`config.mk`:
```
export PLATFORM = ihp-sg13g2
export DESIGN_NAME = lc3b_decode_seq_flat
export DESIGN_NICKNAME = d
export VERILOG_FILES = /design/src/rtl/lc3b_decode_seq_pkg.sv /design/src/rtl/lc3b_decode_seq_if.sv /design/src/rtl/lc3b_decode_comb.sv /design/src/rtl/lc3b_decode_seq.sv /design/src/flat_wrapper.sv
export SDC_FILE = /design/constraint.sdc
export NUM_CORES = 1
export LEC_CHECK = 0
export ABC_AREA = 1
export BUFFER_PORTS_ARGS = -buffer_cell sg13g2_buf_2
export CELL_PAD_IN_SITES_DETAIL_PLACEMENT = 1
export CELL_PAD_IN_SITES_GLOBAL_PLACEMENT = 1
export CORE_ASPECT_RATIO = 0.9
export CORE_UTILIZATION = 32
export CTS_CLUSTER_DIAMETER = 50
export DETAILED_ROUTE_END_ITERATION = 7
export MAX_ROUTING_LAYER = Metal4
export PLACE_DENSITY = 0.79
export SLEW_MARGIN = 20
export SYNTH_ARGS = -nofsm -noshare
export SYNTH_HDL_FRONTEND = slang
export SYNTH_SLANG_ARGS = --single-unit
export TNS_END_PERCENT = 50
```
`constraint.sdc`:
```
create_clock -name clk -period 1.5 [get_ports clk]
set_input_delay 0.3 -clock clk [delete_from_list [all_inputs] [get_ports clk]]
set_output_delay 0.3 -clock clk [all_outputs]
set_load 0.01 [all_outputs]
```
`src/rtl/lc3b_decode_seq_pkg.sv`:
```
// Shared types for the LC-3b decode stage: opcodes, ALU ops, sequencer
// states and the control word handed to execute.
// Optional feature macro: LC3B_INDIRECT_EN (LDI/STI become two micro-ops).
package lc3b_decode_seq_pkg;

    localparam int unsigned CTRL_PC_W = 16;

    typedef enum logic [3:0] {
        OP_BR  = 4'h0, OP_ADD = 4'h1, OP_LDB = 4'h2, OP_STB = 4'h3,
        OP_JSR = 4'h4, OP_AND = 4'h5, OP_LDR = 4'h6, OP_STR = 4'h7,
        OP_RTI = 4'h8, OP_NOT = 4'h9, OP_LDI = 4'hA, OP_STI = 4'hB,
        OP_JMP = 4'hC, OP_SHF = 4'hD, OP_LEA = 4'hE, OP_TRAP = 4'hF
    } lc3b_opcode;

    typedef enum logic [2:0] {
        alu_add, alu_and, alu_not, alu_passa, alu_passb, alu_sll, alu_srl, alu_sra
    } lc3b_aluop;

    typedef enum logic {
        IDLE = 1'b0,
        IND2 = 1'b1
    } lc3b_decode_state_t;

    typedef struct packed {
        logic [CTRL_PC_W-1:0] pc;
        lc3b_aluop            aluop;
        logic                 load_reg;
        logic                 load_cc;
        logic [1:0]           wbmux_sel;
        logic                 sr2mux_sel;
        logic                 addr1mux_sel;
        logic [1:0]           addr2mux_sel;
        logic                 lshf;
        logic                 storemux_sel;
        logic                 br_op;
        logic                 dcacheR;
        logic                 dcacheW;
        logic                 dcache_enable;
        logic                 uop;
        logic                 illegal;
    } lc3b_control_word;

    // One bit per opcode; set means this build cannot decode it.
`ifdef LC3B_INDIRECT_EN
    localparam logic [15:0] OP_ILLEGAL_MASK = 16'hF11C;
`else
    localparam logic [15:0] OP_ILLEGAL_MASK = 16'hFD1C;
`endif

    localparam logic UOP_IND2 = 1'b1;

    function automatic logic is_indirect(input lc3b_opcode op);
        return (op == OP_LDI) || (op == OP_STI);
    endfunction

endpackage

```
`src/rtl/lc3b_decode_seq_if.sv`:
```
// Fetch -> decode -> execute handshake bundle.
// master: fetch/downstream side (drives in_*, stall, flush).
// slave : decode stage (drives in_ready and out_*).
interface lc3b_decode_seq_if
    import lc3b_decode_seq_pkg::*;
#(
    parameter int unsigned WORD_W = 16
) ();
    logic              in_valid;
    logic [WORD_W-1:0] in_ir;
    logic [WORD_W-1:0] in_pc;
    logic              in_ready;
    logic              stall;
    logic              flush;
    logic              out_valid;
    lc3b_control_word  out_ctrl;
    logic [WORD_W-1:0] out_ir;
    logic [WORD_W-1:0] out_pc;
    logic              out_uop;
    logic              out_illegal;

    modport master (
        output in_valid, in_ir, in_pc, stall, flush,
        input  in_ready, out_valid, out_ctrl, out_ir, out_pc, out_uop, out_illegal
    );

    modport slave (
        input  in_valid, in_ir, in_pc, stall, flush,
        output in_ready, out_valid, out_ctrl, out_ir, out_pc, out_uop, out_illegal
    );
endinterface

```
`src/rtl/lc3b_decode_comb.sv`:
```
// Pure combinational control-word table.
// Ports: opcode, ir5, uop (micro-op index) in; ctrl_c (pc field left 0) out.
// Macro LC3B_INDIRECT_EN enables the LDI/STI rows.
module lc3b_decode_comb
    import lc3b_decode_seq_pkg::*;
(
    input  lc3b_opcode       opcode,
    input  logic             ir5,
    input  logic             uop,
    output lc3b_control_word ctrl_c
);

    always_comb begin
        ctrl_c       = '0;
        ctrl_c.aluop = alu_passa;
        ctrl_c.uop   = uop;
        case (opcode)
            OP_ADD, OP_AND: begin
                ctrl_c.aluop      = (opcode == OP_ADD) ? alu_add : alu_and;
                ctrl_c.load_reg   = 1'b1;
                ctrl_c.load_cc    = 1'b1;
                ctrl_c.wbmux_sel  = 2'b11;
                ctrl_c.sr2mux_sel = ir5;
            end
            OP_NOT: begin
                ctrl_c.aluop     = alu_not;
                ctrl_c.load_reg  = 1'b1;
                ctrl_c.load_cc   = 1'b1;
                ctrl_c.wbmux_sel = 2'b11;
            end
            OP_LDR: begin
                ctrl_c.addr1mux_sel  = 1'b1;
                ctrl_c.addr2mux_sel  = 2'b01;
                ctrl_c.lshf          = 1'b1;
                ctrl_c.dcacheR       = 1'b1;
                ctrl_c.dcache_enable = 1'b1;
                ctrl_c.wbmux_sel     = 2'b01;
                ctrl_c.load_reg      = 1'b1;
                ctrl_c.load_cc       = 1'b1;
            end
            OP_STR: begin
                ctrl_c.addr1mux_sel  = 1'b1;
                ctrl_c.addr2mux_sel  = 2'b01;
                ctrl_c.lshf          = 1'b1;
                ctrl_c.storemux_sel  = 1'b1;
                ctrl_c.dcacheW       = 1'b1;
                ctrl_c.aluop         = alu_passb;
                ctrl_c.dcache_enable = 1'b1;
            end
            OP_BR: begin
                ctrl_c.addr2mux_sel = 2'b10;
                ctrl_c.lshf         = 1'b1;
                ctrl_c.br_op        = 1'b1;
            end
`ifdef LC3B_INDIRECT_EN
            OP_LDI, OP_STI: begin
                ctrl_c.dcache_enable = 1'b1;
                if (uop != UOP_IND2) begin
                    // first access fetches the pointer: LDR addressing, no writeback
                    ctrl_c.addr1mux_sel = 1'b1;
                    ctrl_c.addr2mux_sel = 2'b01;
                    ctrl_c.lshf         = 1'b1;
                    ctrl_c.dcacheR      = 1'b1;
                end else if (opcode == OP_LDI) begin
                    ctrl_c.dcacheR   = 1'b1;
                    ctrl_c.wbmux_sel = 2'b01;
                    ctrl_c.load_reg  = 1'b1;
                    ctrl_c.load_cc   = 1'b1;
                end else begin
                    ctrl_c.addr1mux_sel = 1'b1;
                    ctrl_c.lshf         = 1'b1;
                    ctrl_c.storemux_sel = 1'b1;
                    ctrl_c.dcacheW      = 1'b1;
                    ctrl_c.aluop        = alu_passb;
                end
            end
`endif
            default: ;
        endcase
        if (OP_ILLEGAL_MASK[opcode]) begin
            ctrl_c         = '0;
            ctrl_c.illegal = 1'b1;
        end
    end

endmodule

```
`src/rtl/lc3b_decode_seq.sv`:
```
// Registered, stallable LC-3b decode stage with flush, illegal-opcode
// flagging and an LDI/STI two-micro-op sequencer.
// Ports: clk, reset (async, active-high), bus (lc3b_decode_seq_if.slave).
// Parameters: WORD_W, ILLEGAL_FLAG (1: flag illegal ops, 0: drop as bubbles).
// Macro LC3B_INDIRECT_EN enables the IND2 state; otherwise out_uop stays 0.
module lc3b_decode_seq
    import lc3b_decode_seq_pkg::*;
#(
    parameter int unsigned WORD_W       = 16,
    parameter bit          ILLEGAL_FLAG = 1'b1
) (
    input  logic                 clk,
    input  logic                 reset,
    lc3b_decode_seq_if.slave     bus
);

    localparam int unsigned OPC_LSB = WORD_W - 4;

    logic             ind2;
    logic             advance;
    logic             accept;
    lc3b_opcode       dec_op;
    logic             dec_ir5;
    logic             dec_uop;
    lc3b_control_word dec_ctrl_c;
    lc3b_control_word load_ctrl_c;

`ifdef LC3B_INDIRECT_EN
    lc3b_decode_state_t state;
    assign ind2 = (state == IND2);
`else
    assign ind2 = 1'b0;
`endif

    // Output register may load when it is empty or being taken downstream.
    assign advance      = !bus.out_valid || !bus.stall;
    assign bus.in_ready = !ind2 && advance && !bus.flush;
    assign accept       = bus.in_valid && bus.in_ready;

    // The second micro-op re-decodes the instruction held in out_ir.
    assign dec_op  = ind2 ? lc3b_opcode'(bus.out_ir[OPC_LSB +: 4]) : lc3b_opcode'(bus.in_ir[OPC_LSB +: 4]);
    assign dec_ir5 = ind2 ? bus.out_ir[5] : bus.in_ir[5];
    assign dec_uop = ind2 ? UOP_IND2 : 1'b0;

    lc3b_decode_comb u_comb (
        .opcode (dec_op),
        .ir5    (dec_ir5),
        .uop    (dec_uop),
        .ctrl_c (dec_ctrl_c)
    );

    // Attach the PC; undecodable words go out as an all-zero control word.
    always_comb begin
        load_ctrl_c    = dec_ctrl_c;
        load_ctrl_c.pc = ind2 ? CTRL_PC_W'(bus.out_pc) : CTRL_PC_W'(bus.in_pc);
        if (dec_ctrl_c.illegal) begin
            load_ctrl_c = '0;
        end
    end

    // Sequencer and output register.
    always_ff @(posedge clk or posedge reset) begin
        if (reset) begin
            bus.out_valid   <= 1'b0;
            bus.out_ctrl    <= '0;
            bus.out_ir      <= '0;
            bus.out_pc      <= '0;
            bus.out_uop     <= 1'b0;
            bus.out_illegal <= 1'b0;
`ifdef LC3B_INDIRECT_EN
            state           <= IDLE;
`endif
        end else if (bus.flush) begin
            bus.out_valid   <= 1'b0;
            bus.out_uop     <= 1'b0;
            bus.out_illegal <= 1'b0;
`ifdef LC3B_INDIRECT_EN
            state           <= IDLE;
        end else if (state == IND2) begin
            if (advance) begin
                bus.out_ctrl    <= load_ctrl_c;
                bus.out_uop     <= UOP_IND2;
                bus.out_valid   <= 1'b1;
                bus.out_illegal <= 1'b0;
                state           <= IDLE;
            end
`endif
        end else if (accept) begin
            bus.out_ctrl    <= load_ctrl_c;
            bus.out_ir      <= bus.in_ir;
            bus.out_pc      <= bus.in_pc;
            bus.out_uop     <= 1'b0;
            bus.out_illegal <= dec_ctrl_c.illegal && ILLEGAL_FLAG;
            bus.out_valid   <= !dec_ctrl_c.illegal || ILLEGAL_FLAG;
`ifdef LC3B_INDIRECT_EN
            if (is_indirect(dec_op) && !dec_ctrl_c.illegal) begin
                state <= IND2;
            end
`endif
        end else if (advance) begin
            bus.out_valid   <= 1'b0;
            bus.out_uop     <= 1'b0;
            bus.out_illegal <= 1'b0;
        end
    end

endmodule

```
`src/flat_wrapper.sv`:
```
// flat-port wrapper written by rule: the top's interface ports become plain ports
module lc3b_decode_seq_flat import lc3b_decode_seq_pkg::*;
#(
    parameter int unsigned WORD_W       = 16,
    parameter bit          ILLEGAL_FLAG = 1'b1
)
  (clk, reset, bus_in_valid, bus_in_ir, bus_in_pc, bus_stall, bus_flush, bus_in_ready, bus_out_valid, bus_out_ctrl, bus_out_ir, bus_out_pc, bus_out_uop, bus_out_illegal);
  lc3b_decode_seq_if #(.WORD_W(WORD_W)) bus_i ();
  input  logic clk;
  input  logic reset;
  input wire logic [$bits(bus_i.in_valid)-1:0] bus_in_valid;
  input wire logic [$bits(bus_i.in_ir)-1:0] bus_in_ir;
  input wire logic [$bits(bus_i.in_pc)-1:0] bus_in_pc;
  input wire logic [$bits(bus_i.stall)-1:0] bus_stall;
  input wire logic [$bits(bus_i.flush)-1:0] bus_flush;
  output wire logic [$bits(bus_i.in_ready)-1:0] bus_in_ready;
  output wire logic [$bits(bus_i.out_valid)-1:0] bus_out_valid;
  output wire logic [$bits(bus_i.out_ctrl)-1:0] bus_out_ctrl;
  output wire logic [$bits(bus_i.out_ir)-1:0] bus_out_ir;
  output wire logic [$bits(bus_i.out_pc)-1:0] bus_out_pc;
  output wire logic [$bits(bus_i.out_uop)-1:0] bus_out_uop;
  output wire logic [$bits(bus_i.out_illegal)-1:0] bus_out_illegal;
  assign bus_i.in_valid = bus_in_valid;
  assign bus_i.in_ir = bus_in_ir;
  assign bus_i.in_pc = bus_in_pc;
  assign bus_i.stall = bus_stall;
  assign bus_i.flush = bus_flush;
  assign bus_in_ready = bus_i.in_ready;
  assign bus_out_valid = bus_i.out_valid;
  assign bus_out_ctrl = bus_i.out_ctrl;
  assign bus_out_ir = bus_i.out_ir;
  assign bus_out_pc = bus_i.out_pc;
  assign bus_out_uop = bus_i.out_uop;
  assign bus_out_illegal = bus_i.out_illegal;
  lc3b_decode_seq #(.WORD_W(WORD_W), .ILLEGAL_FLAG(ILLEGAL_FLAG)) u_core (.clk(clk), .reset(reset), .bus(bus_i));
endmodule
```
# Word-level counts from Yosys, hierarchy flattened
# Memory sizes are Yosys's and may differ from the RTL's.
# Index checks and enable logic that the tools add are counted.
[word_totals] reg_bits=70 rom_bits=16 inputBits=37 output_inout_bits=71 word_cells=60 memories=1
[mem_list] name="(no name shown)" words=16 word_bits=1 read_ports=1 rd_clocked_by_memory_dff=0 write_ports=0 line_no="lc3b_decode_comb.sv:80" rtl="if (OP_ILLEGAL_MASK[opcode]) begin"
[op_classes] n_lt_le_gt_ge=1 n_eq_ne=5 muxes=19 bitwise_logic=1 reduce_logical=12
[ops] operator="35-bit 2-to-1 mux" count=1
[ops] operator="19-bit 2-to-1 mux" count=1
[ops] operator="1-bit 2-to-1 mux" count=14
[ops] operator="4-bit by 3-bit == test with 1-bit output (second input constant)" count=3
[ops] operator="3-bit case mux with 3 select lines" count=1
[ops] operator="4-bit case mux with 2 select lines" count=1
[ops] operator="3-bit case mux with 2 select lines" count=1
[ops] operator="4-bit by 5-bit less-than comparator with 1-bit output (second input constant)" count=1
[ops] operator="4-bit by 1-bit == test with 1-bit output (second input constant)" count=1
[ops] operator="4-bit == test (second input constant)" count=1
[ops] operator="4-bit logical NOT" count=1
[ops] operator="2-bit OR reduction" count=2
[ops] operator="1-bit logical NOT" count=3
[ops] operator="3-bit nonzero test" count=1
[ops] operator="3-bit OR reduction" count=1
[ops] operator="1-bit logical AND" count=2
[ops] operator="2-bit AND reduction" count=1
[ops] operator="1-bit logical OR" count=1
[ops] operator="1-bit NOT" count=1

# Longest topological paths before layout
# Gate-level depths: netlist of the first run.
[depth] depth_word=6 depth_mapped=9 depth_no_buf=8

# By module
# Synthesis of the first run repeated with hierarchy kept, for this count alone.
[unflattened] hier_cells=396 hier_area_um2=6109.1
[by_module_without_submodules] mod="lc3b_decode_seq" n_inst=1 cells_each=341 area_each_um2=5688.1 seq_area_each_um2=3331.2
[by_module_without_submodules] mod="lc3b_decode_comb" n_inst=1 cells_each=55 area_each_um2=420.9 seq_area_each_um2=0.0

# Least setup slack after synthesis of the first run
# OpenSTA, ideal clock, no wires.
[synth_path] path_kind="input to register" from="input port bus_stall" to="register, netlist name u_core.bus.out_ctrl[3]" setup_ps=128 arrival_ps=803 required_ps=1372 slack_ps=569 path_stages=8 path_buffers=4 path_cell_list="nand2_2 buf_8 nand3_1 buf_4 buf_8 buf_8 nand2_1 o21ai_1"
[synth_between] elab_chain_cells=5
[synth_rtl] element="start: declaration" line_no="flat_wrapper.sv:14" rtl="input wire logic [$bits(bus_i.stall)-1:0] bus_stall;"
[synth_rtl] element="1-bit logical NOT" line_no="lc3b_decode_seq.sv:36" rtl="assign advance = !bus.out_valid || !bus.stall;"
[synth_rtl] element="1-bit logical OR" line_no="lc3b_decode_seq.sv:36"
[synth_rtl] element="1-bit logical AND" line_no="lc3b_decode_seq.sv:37" rtl="assign bus.in_ready = !ind2 && advance && !bus.flush;"
[synth_rtl] element="1-bit logical AND" line_no="lc3b_decode_seq.sv:38" rtl="assign accept = bus.in_valid && bus.in_ready;"
[synth_rtl] element="2-bit AND reduction (no source line)"
# No other way between the ends.
# A chain may end at the register's enable or synchronous reset.

# Final worst setup path of the first run
[layout_path] from="register, netlist name u_core.bus.out_valid" to="output port bus_in_ready"
[layout_between] elab_chain_cells=3
[layout_rtl] element="1-bit logical NOT" line_no="lc3b_decode_seq.sv:36"
[layout_rtl] element="1-bit logical OR" line_no="lc3b_decode_seq.sv:36"
[layout_rtl] element="1-bit logical AND" line_no="lc3b_decode_seq.sv:37"
[layout_rtl] element="end: declaration" line_no="flat_wrapper.sv:16" rtl="output wire logic [$bits(bus_i.in_ready)-1:0] bus_in_ready;"
# No other way between the ends.

==> results of run 1 <==
[routing by layer]
| layer | vias to the layer above | GRT usage (%) | share of wire, % |
|---|---|---|---|
| Metal4 | 0 | 0 | 0.044 |
| Metal1 | 1202 | - | - |
| Metal5 | - | - | 0 |
| Metal3 | 2 | 10.5 | 46 |
| Metal2 | 1062 | 14.8 | 54 |
[worst max-delay path: stages, from the launching register on]
cell and delay, ns:
dfrbpq_1 0.22, nand2_2 0.11, nand2_1 0.08, inv_1 0.04
buf_2 0.08
[cell type report]
type | count | share of cell area [%]
repair buffers | 134 | 19.5
inverters | 50 | 4.52
multi-input cells | 157 | 21.0
flip-flops and latches | 60 | 47.9
clock buffers | 17 | 6.38
clock inverters | 4 | 0.355
tie cells | 3 | 0.355
[through the flow]
stage	worst slack (ns)	util [%]	total power (uW)	area [um^2]	hold WS, ns
finish	0.335	41.9	4270	6140	0.146
global route	0.224	41.9	4450	6140	0.122
CTS	0.307	41.9	4310	6140	0.134
detailed placement	0.189	39.1	3040	5720	0.282
global placement	0.264	39.1	3020	5720	0.279
floorplan	0.474	-	2760	4860	0.291
[power by group]
part / total, uW / internal (uW) / switching (uW)
clock network: 1260 / 809 / 450
registers: 2500 / 2430 / 72.3
logic: 511 / 225 / 285
[path summary, 6_finish.rpt]
path	cells past startpoint	start	end
max in group asynchronous	4	reset	u_core.bus.out_ctrl[32]$_DFFE_PP0P_
setup reg to reg	6	u_core.bus.out_valid$_DFFE_PP0P_	u_core.bus.out_ctrl[22]$_DFFE_PP0P_
hold reg to reg	2	u_core.bus.out_ir[3]$_DFFE_PP0P_	u_core.bus.out_ir[3]$_DFFE_PP0P_
setup / recovery	4	u_core.bus.out_valid$_DFFE_PP0P_	bus_in_ready
min in group asynchronous	2	reset	u_core.bus.out_ir[10]$_DFFE_PP0P_
hold / removal	3	bus_in_ir[10]	u_core.bus.out_ir[10]$_DFFE_PP0P_
[cell usage after synthesis]
library cell / number / area, um^2
nand2_1: 81 / 588
dfrbpq_1: 60 / 2940
inv_1: 48 / 261
o21ai_1: 47 / 426
buf_1: 11 / 79.8
nand4_1: 9 / 98.0
buf_8: 8 / 189
nor2_1: 7 / 50.8
nand3_1: 6 / 54.4
nand2_2: 4 / 43.5
buf_4: 3 / 43.5
buf_2: 2 / 18.1
inv_2: 2 / 14.5
nand2b_1: 1 / 9.07
nor2b_2: 1 / 12.7
nor3_1: 1 / 9.07
tielo: 1 / 7.26
[cells by family (layout without fill, tap and decap cells)]
logic type             Yosys count  count (layout)  synth area share (%)
AO/OA/AOI/OAI                   47              47                  8.80
buffers and inverters           74             205                  12.5
flip-flops                      60              60                  60.7
other                            1               3                 0.150
AND/OR/NAND/NOR                110             110                  17.9
[registers in the layout, summed over array words and instances, names as in the netlist]
signal / count
u_core.bus.out_ctrl: 26
u_core.bus.out_ir: 16
u_core.bus.out_pc: 16
u_core.bus.out_illegal: 1
u_core.bus.out_valid: 1
[layout by cell type, fill, tap and decap left out, drive strengths merged, types with 3 or more instances in the layout]
cell type  Yosys  routed
nand3          6       6
nand2         85      85
dfrbpq        60      60
nand4          9       9
tielo          1       3
buf           24     151
inv           50      54
nor2           7       7
o21ai         47      47
==> run metrics, run 1 <==
WL Metal2=~6100 um; Diodes inserted=0; register area=2940 um^2; unrepaired setup endpoints after global routing=no; fin nets=460; Setup CP Type=reg -> out; Mapped Area=4840 um^2; slack of the worst reg-to-reg path=0.35 ns; largest net degree at the start of global routing=17; status=complete, but fails checks; CTS tree=done; drt wl/cell=approximately 27 um; post-CTS sizing=0; worst slew pin tran=0.223 ns; dpl hpwl=9250 um; DP Cell Count=between 400 and 500; initial antenna violation count=0; Yosys warning total=1; Setup Skew=0.00129 ns; Vias=2266; pwr/cell area=696 nW/um^2; Post-CTS Setup Bufs=0; DRC=0; clock-pin slew on the worst setup and hold paths=approximately 0.030 ns; DRT Wirelength=approximately 11000 um; clock buffer count from CTS=17; Core ar.=14600 um^2; initial drt markers=60; worst path required time=1.20 ns; CP Capture Type=output pin; gr usage total=8.59%; achievable clock frequency=858 MHz; Starting Density=about a third; Seq cells post-synth=60; vias per cell=5.33; worst hold path type=in -> reg; Final Non-Filler Cells=425; H-Tree Depth=4; Syn Inst Count=around 290; post-route setup TNS=0 ns; Area growth, synth to finish=26.7%; Die ar.=25000 um^2; CP Launch Type=flip-flop; DIE WIDTH=165 um; hold buffer count at cts=0; failing checks=fanout limit; max-fanout violation count=1; routability cong.=roughly 0.63; Die Ht=152 um; Site Rows=30; post-route clock period utilization=77.7%; root buffer cell=buf_4; Metal4 wire len=5 um; Leak=about 0.53 uW; Multi-input gate area=about 1300 um^2; number of global-route vias before repair=approximately 2600; share of cells above drive strength 1=32.0%; crit path max fanout=6; clock buffer depth=2; IO Port Bufs=104; Max-slew headroom=between 90% and 100%; VDD IR max=11.2 mV; final slew viol count=0; Fill cells=1067; # IOs=about 110; post-synthesis area per instance=16.6 um^2; crit path DAT=approximately 0.86 ns; post-route ant nets=0; MaxCap Viol Count=0; TritonRoute pass-1 iters=4; Metal3 wire length=5260 um; later-pin clock latency in the skew report=roughly 0.32 ns; Tapcell Cnt=0; first-pass GRT wire length=17400 um; # clock sinks=60; register area share after synthesis=approximately three fifths; Final min period=1.16 ns; final setup vio count=0; Fin. Hold Viols=0; gr ovfl total=0; synth unique cells=17
Note: power is estimated with default switching activity, not from simulation.
==> run 2, diff against run 1 <==
ABC_AREA = 0   (was 1)
PLACE_DENSITY = 0.74   (was 0.79)
clock period = 1.13 ns   (was 1.5 ns; I/O delays follow)
==> run 2 against run 1 <==
  * The flow still finishes with violations (fanout limit)
  * Sequential cell count is the same
  * Area after synthesis grew 1.9%
  * Worst setup slack worse by 0.32 ns
  * Clock power rose by 34%
==> run metrics, run 2 <==
clock buffer depth=2; Die ar.=~25000 um^2; CTS tree=done; Site Rows=30; Starting Density=33.3%; dpl ws=-0.119 ns; clock-pin slew on the worst setup and hold paths=about 0.03 ns; # clock sinks=60; initial antenna violation count=0; gr usage total=9.09%; worst path required time=0.90 ns; routability cong.=0.647; DRT Wirelength=11900 um; initial drt markers=65; later-pin clock latency in the skew report=approximately 0.33 ns; Comb pwr share=around 14%; worst hold slack=0.0477 ns; fin nets=approximately 420; crit path max fanout=3; Fin. Hold Viols=0; synth unique cells=28; # IOs=108; Setup Skew=0.00462 ns; R2R cell count=8; H-Tree Depth=4; final setup vio count=0; register area=between 2000 and 3000 um^2; vias per cell=5.60; share of cells above drive strength 1=between 30% and 40%; dpl hpwl=9380 um; first-pass GRT wire length=around 19000 um; Clock Power Share=29.2%; max-fanout violation count=1; largest net degree at the start of global routing=17; Yosys warning total=1; root buffer cell=buf_4; gr ovfl total=0; fin util=between 40 and 50%; CP Launch Type=flip-flop; IO Port Bufs=104; crit path DAT=about 0.89 ns; DIE WIDTH=166 um; most common cell in the netlist=dfrbpq_1; TritonRoute pass-1 iters=5; CP Capture Type=output pin; register area share after synthesis=59.5%; Max-slew headroom=90.5%; Die Ht=153 um; unrepaired setup endpoints after global routing=yes; status=complete, but fails checks; most common library cell in the layout ignoring fill and taps=buf_2; Leak=about 0.53 uW; post-route ant nets=0; RR Startpoint=u_core.bus.out_valid$_DFFE_PP0P_; Setup CP Type=reg -> out; post-synthesis area per instance=20.7 um^2; Area growth, synth to finish=33.4%; ys flop type=dfrbpq_1; Int Power=4710 uW; Sw Pwr=between 1000 and 1500 uW; final slew viol count=0; Tapcell Cnt=0; Yosys top cell area share=59.5%; drt wl/cell=30.6 um; most frequent cells in the layout=buf_2, dfrbpq_1, a21o_1, inv_1, buf_1; hold path endpoint=u_core.bus.out_valid$_DFFE_PP0P_; post-route clock period utilization=98.9%; Syn Inst Count=238; max FFs per register=26; worst hold path type=in -> reg; Core ar.=~15000 um^2; pwr/cell area=879 nW/um^2; Final WS setup=0.0127 ns; Seq pwr share=57.3%; Min-Delay Startpoint=bus_flush; slack of the worst reg-to-reg path=around 0.060 ns; Top Registers=u_core.bus.out_ctrl (26), u_core.bus.out_ir (16), u_core.bus.out_pc (16); RR Endpoint=u_core.bus.out_ctrl[27]$_DFFE_PP0P_; Diodes inserted=0; MaxCap Viol Count=0; Seq cells post-synth=60; synth cell count leaders=dfrbpq_1, a21o_1, inv_1; Vias=between 2000 and 2500; Multi-input gate area=1540 um^2; hold path cells=2; Final min period=1.12 ns; DRC=0; failing checks=fanout limit; VDD IR max=around 4.8 mV; achievable clock frequency=approximately 900 MHz; hold buffer count at cts=0; Mapped Area=between 4000 and 5000 um^2; Final Non-Filler Cells=388; worst slew pin tran=~0.24 ns; clock buffer count from CTS=17; DP Cell Count=360; Yosys top cell by area=dfrbpq_1; post-route setup TNS=0 ns; switching part of the total=18.6%; Fill cells=1002; Synth area leaders=dfrbpq_1, a21o_1, mux2_1, and3_1, a21oi_1; Top reg by flops=u_core.bus.out_ctrl; number of global-route vias before repair=approximately 2600
-- run 2: layout make-up --
class                      instances  area share [%]
inverter                          25            2.18
clock buffer                      17            5.95
timing repair buffer             154            23.1
clock inverter                     4           0.331
tie                                3           0.331
sequential                        60            44.6
multi-input combinational        125            23.4
-- run 2: timing repair --
action	CTS	global route
setup endpoints to repair	1	19
setup buffers	5	2
pin swaps	1	1
resized for setup	7	3
-- run 2: worst max path at each step --
stage	from	end	slack, ns	cells after the start
finish	u_core.bus.out_valid$_DFFE_PP0P_	bus_in_ready	0.01	5
global route	u_core.bus.out_valid$_DFFE_PP0P_	bus_in_ready	-0.04	5
CTS	u_core.bus.out_valid$_DFFE_PP0P_	bus_in_ready	-0.01	5
detailed placement	bus_flush	u_core.bus.out_ctrl[33]$_DFFE_PP0P_	-0.12	8
global placement	bus_in_ir[12]	u_core.bus.out_ctrl[31]$_DFFE_PP0P_	0.02	6
floorplan	reset	u_core.bus.out_ctrl[11]$_DFFE_PP0P_	0.18	1
-- run 2: through the flow --
step / power, uW / instance area [um^2]
2_1_floorplan: 3700 / 4950
3_3_place_gp: 4090 / 6010
3_5_place_dp: 4110 / 6020
4_1_cts: 5850 / 6560
5_1_grt: 6040 / 6590
6_report: 5790 / 6590
-- run 2: worst max-delay path, stage by stage, from the launching register on --
cell and delay, ns:
dfrbpq_1 0.18, a21o_2 0.15, inv_4 0.04, buf_16 0.07, buf_16 0.06, buf_8 0.06
-- run 2: power groups by stage --
| stage | sequential, uW | combinational [uW] | clock (uW) |
|---|---|---|---|
| global placement | 3340 | 746 | 0 |
| CTS | 3320 | 797 | 1730 |
| floorplan | 3380 | 317 | 0 |
| detailed placement | 3350 | 763 | 0 |
| finish | 3320 | 779 | 1690 |
| global route | 3340 | 860 | 1830 |
-- run 2: cells by family after synthesis --
logic type	after synthesis	share of synthesized area, %
AOI/OAI and AO/OA	66	15.2
xor gates and xnor gates	1	0.294
muxes	20	7.35
buffers and inverters	52	9.15
DFF	60	59.5
other	1	0.147
and+or+nand+nor	38	8.34
-- run 2: metal layers --
layer / track usage (%) / vias up / wire, um
Metal5: - / - / 0
Metal4: 0 / 0 / 51
Metal3: 10.6 / 12 / 5350
Metal1: - / 1147 / -
Metal2: 16.1 / 1013 / 6470
==> run 3, diff against run 2 <==
ABC_AREA = default   (was 0)
PLACE_DENSITY = 0.69   (was 0.74)
SETUP_SLACK_MARGIN = 0.05   (was default)
==> run 3 against run 2 <==
  * Maximum frequency rose by 6.0%
  * First-iteration DRC count increased by 88%
  * Critical endpoint unchanged
  * Combinational power hardly changed
  * The flow still finishes with violations (fanout limit)
  * Core utilization rose by 0.12 points
  * Die area unchanged
==> run metrics, run 3 (synthesis results as in run 2) <==
status=complete, but fails checks; failing checks=fanout limit; Setup Skew=0.00197 ns; crit-path cells=a21o_1, inv_4, buf_8, buf_8; DP Cell Count=360; fin util=44.6%; achievable clock frequency=about 950 MHz; # IOs=108; DRC=0; Tapcell Cnt=0; Top Registers=u_core.bus.out_ctrl (26), u_core.bus.out_ir (16), u_core.bus.out_pc (16); Max-slew headroom=91.8%; worst slew pin tran=0.206 ns; Fin. Hold Viols=0; crit path DAT=0.83 ns; Final min period=1.05 ns; Final Non-Filler Cells=roughly 390; Sw Pwr=1070 uW; root buffer cell=buf_4; Seq pwr share=57.3%; final setup vio count=0; first-pass GRT wire length=between 15000 and 20000 um; max FFs per register=26; number of global-route vias before repair=2465; clock-pin slew on the worst setup and hold paths=around 0.03 ns; Die ar.=approximately 25000 um^2; TritonRoute pass-1 iters=4; Clock Power Share=29.2%; Top reg by flops=u_core.bus.out_ctrl; max-fanout violation count=1; hold buffer count at cts=0; pwr/cell area=876 nW/um^2; Site Rows=30; drt wl/cell=30.6 um; Die Ht=153 um; Int Power=around 4700 uW; WP buf/inv=3; CP Capture Type=output pin; DRT Wirelength=11800 um; Starting Density=33.3%; worst hold path type=in -> reg; CP max stage cell=dfrbpq_2; # clock sinks=60; Metal4 wire len=approximately 21 um; worst path required time=approximately 0.9 ns; CTS tree=done; Comb pwr share=a little over an eighth; post-route clock period utilization=93.3%; clock buffer count from CTS=17; gr ovfl total=0; vias per cell=5.58; dpl cell area=6100 um^2; most common library cell in the layout ignoring fill and taps=buf_2; most used cell, CP=buf_8; most frequent cells in the layout=buf_2, dfrbpq_1, a21o_1, buf_8, inv_1; largest net degree at the start of global routing=17; gr usage total=under 10%; Diodes inserted=0; Leak=between 0.5 and 0.6 uW; Setup CP Type=reg -> out; post-route ant nets=0; Design Area, Final=about 6600 um^2; DIE WIDTH=166 um; Core ar.=14800 um^2; unrepaired setup endpoints after global routing=yes; IO Port Bufs=104; later-pin clock latency in the skew report=0.33 ns; share of cells above drive strength 1=38.9%; final slew viol count=0; WL Metal2=6630 um; dpl hpwl=9310 um; CP Launch Type=flip-flop; H-Tree Depth=4; switching part of the total=between 10% and 20%; initial antenna violation count=0; Metal3 wire length=a little over 5000 um; Area growth, synth to finish=33.8%; clock buffer depth=2; MaxCap Viol Count=0; routability cong.=0.643; crit path max fanout=3; fin nets=421; Critical Path Max Stage Delay=0.19 ns; Vias=2153; initial drt markers=122; VDD IR max=10.6 mV; cell family with most CP delay=flip-flops
[run 3: worst paths after layout]
check	from	to	slack [ns]	depth (start not counted)
worst min register to register	u_core.bus.out_ctrl[16]$_DFFE_PP0P_	u_core.bus.out_ctrl[16]$_DFFE_PP0P_	0.30	2
worst max register to register	u_core.bus.out_valid$_DFFE_PP0P_	u_core.bus.out_ir[11]$_DFFE_PP0P_	0.09	7
max in group asynchronous	reset	u_core.bus.out_ctrl[29]$_DFFE_PP0P_	0.64	4
worst max-delay path	u_core.bus.out_valid$_DFFE_PP0P_	bus_in_ready	0.08	4
worst min-delay path	bus_flush	u_core.bus.out_valid$_DFFE_PP0P_	0.04	2
min in group asynchronous	reset	u_core.bus.out_pc[0]$_DFFE_PP0P_	0.12	2
[run 3: final cells by class]
class,count,area (um^2)
Tie cell,3,21.8
Inverter,25,143
Fill cell,984,8200
Timing Repair Buffer,152,1530
Clock inverter,4,21.8
Clock buffer,17,392
Multi-Input combinational cell,125,1550
Sequential cell,60,2940
[run 3: repair_timing]
item                                    4_1_cts  5_1_grt
pin swaps                                     2        2
endpoints found under the setup margin        1       32
gates resized for setup                       6        6
setup buffers                                 5        1
[run 3: per-stage QoR]
stage | setup TNS, ns | worst slack [ns] | power (uW) | hold slack [ns]
finish | 0 | 0.0761 | 5790 | 0.0378
global route | 0 | 0.00690 | 6040 | 0.00547
CTS | -0.0168 | -0.0168 | 5860 | 0.0247
detailed placement | 0 | 0.0368 | 4130 | 0.291
global placement | 0 | 0.0685 | 4110 | 0.292
floorplan | 0 | 0.178 | 3700 | 0.282
[run 3: worst reg2reg max path: cells and delay by family, from the launching register on]
| kind | cells | stage delay, ns |
|---|---|---|
| and+or+nand+nor | 1 | 0.09 |
| muxes | 1 | 0.16 |
| AOI/OAI and AO/OA | 1 | 0.13 |
| buffers and inverters | 4 | 0.36 |
| DFF | 1 | 0.18 |
[run 3: routing by layer]
layer / GRT usage, % / up-vias / part of all wire (%)
Metal1: - / 1152 / -
Metal2: 16.7 / 991 / 56
Metal3: 10.1 / 10 / 44
Metal4: 0 / 0 / 0.18
Metal5: - / - / 0
[run 3: power groups by stage]
stage,logic (uW),registers (uW),clock network (uW)
floorplan,317,3380,0
global placement,770,3340,0
detailed placement,784,3350,0
CTS,801,3320,1730
global route,860,3350,1830
finish,781,3320,1690
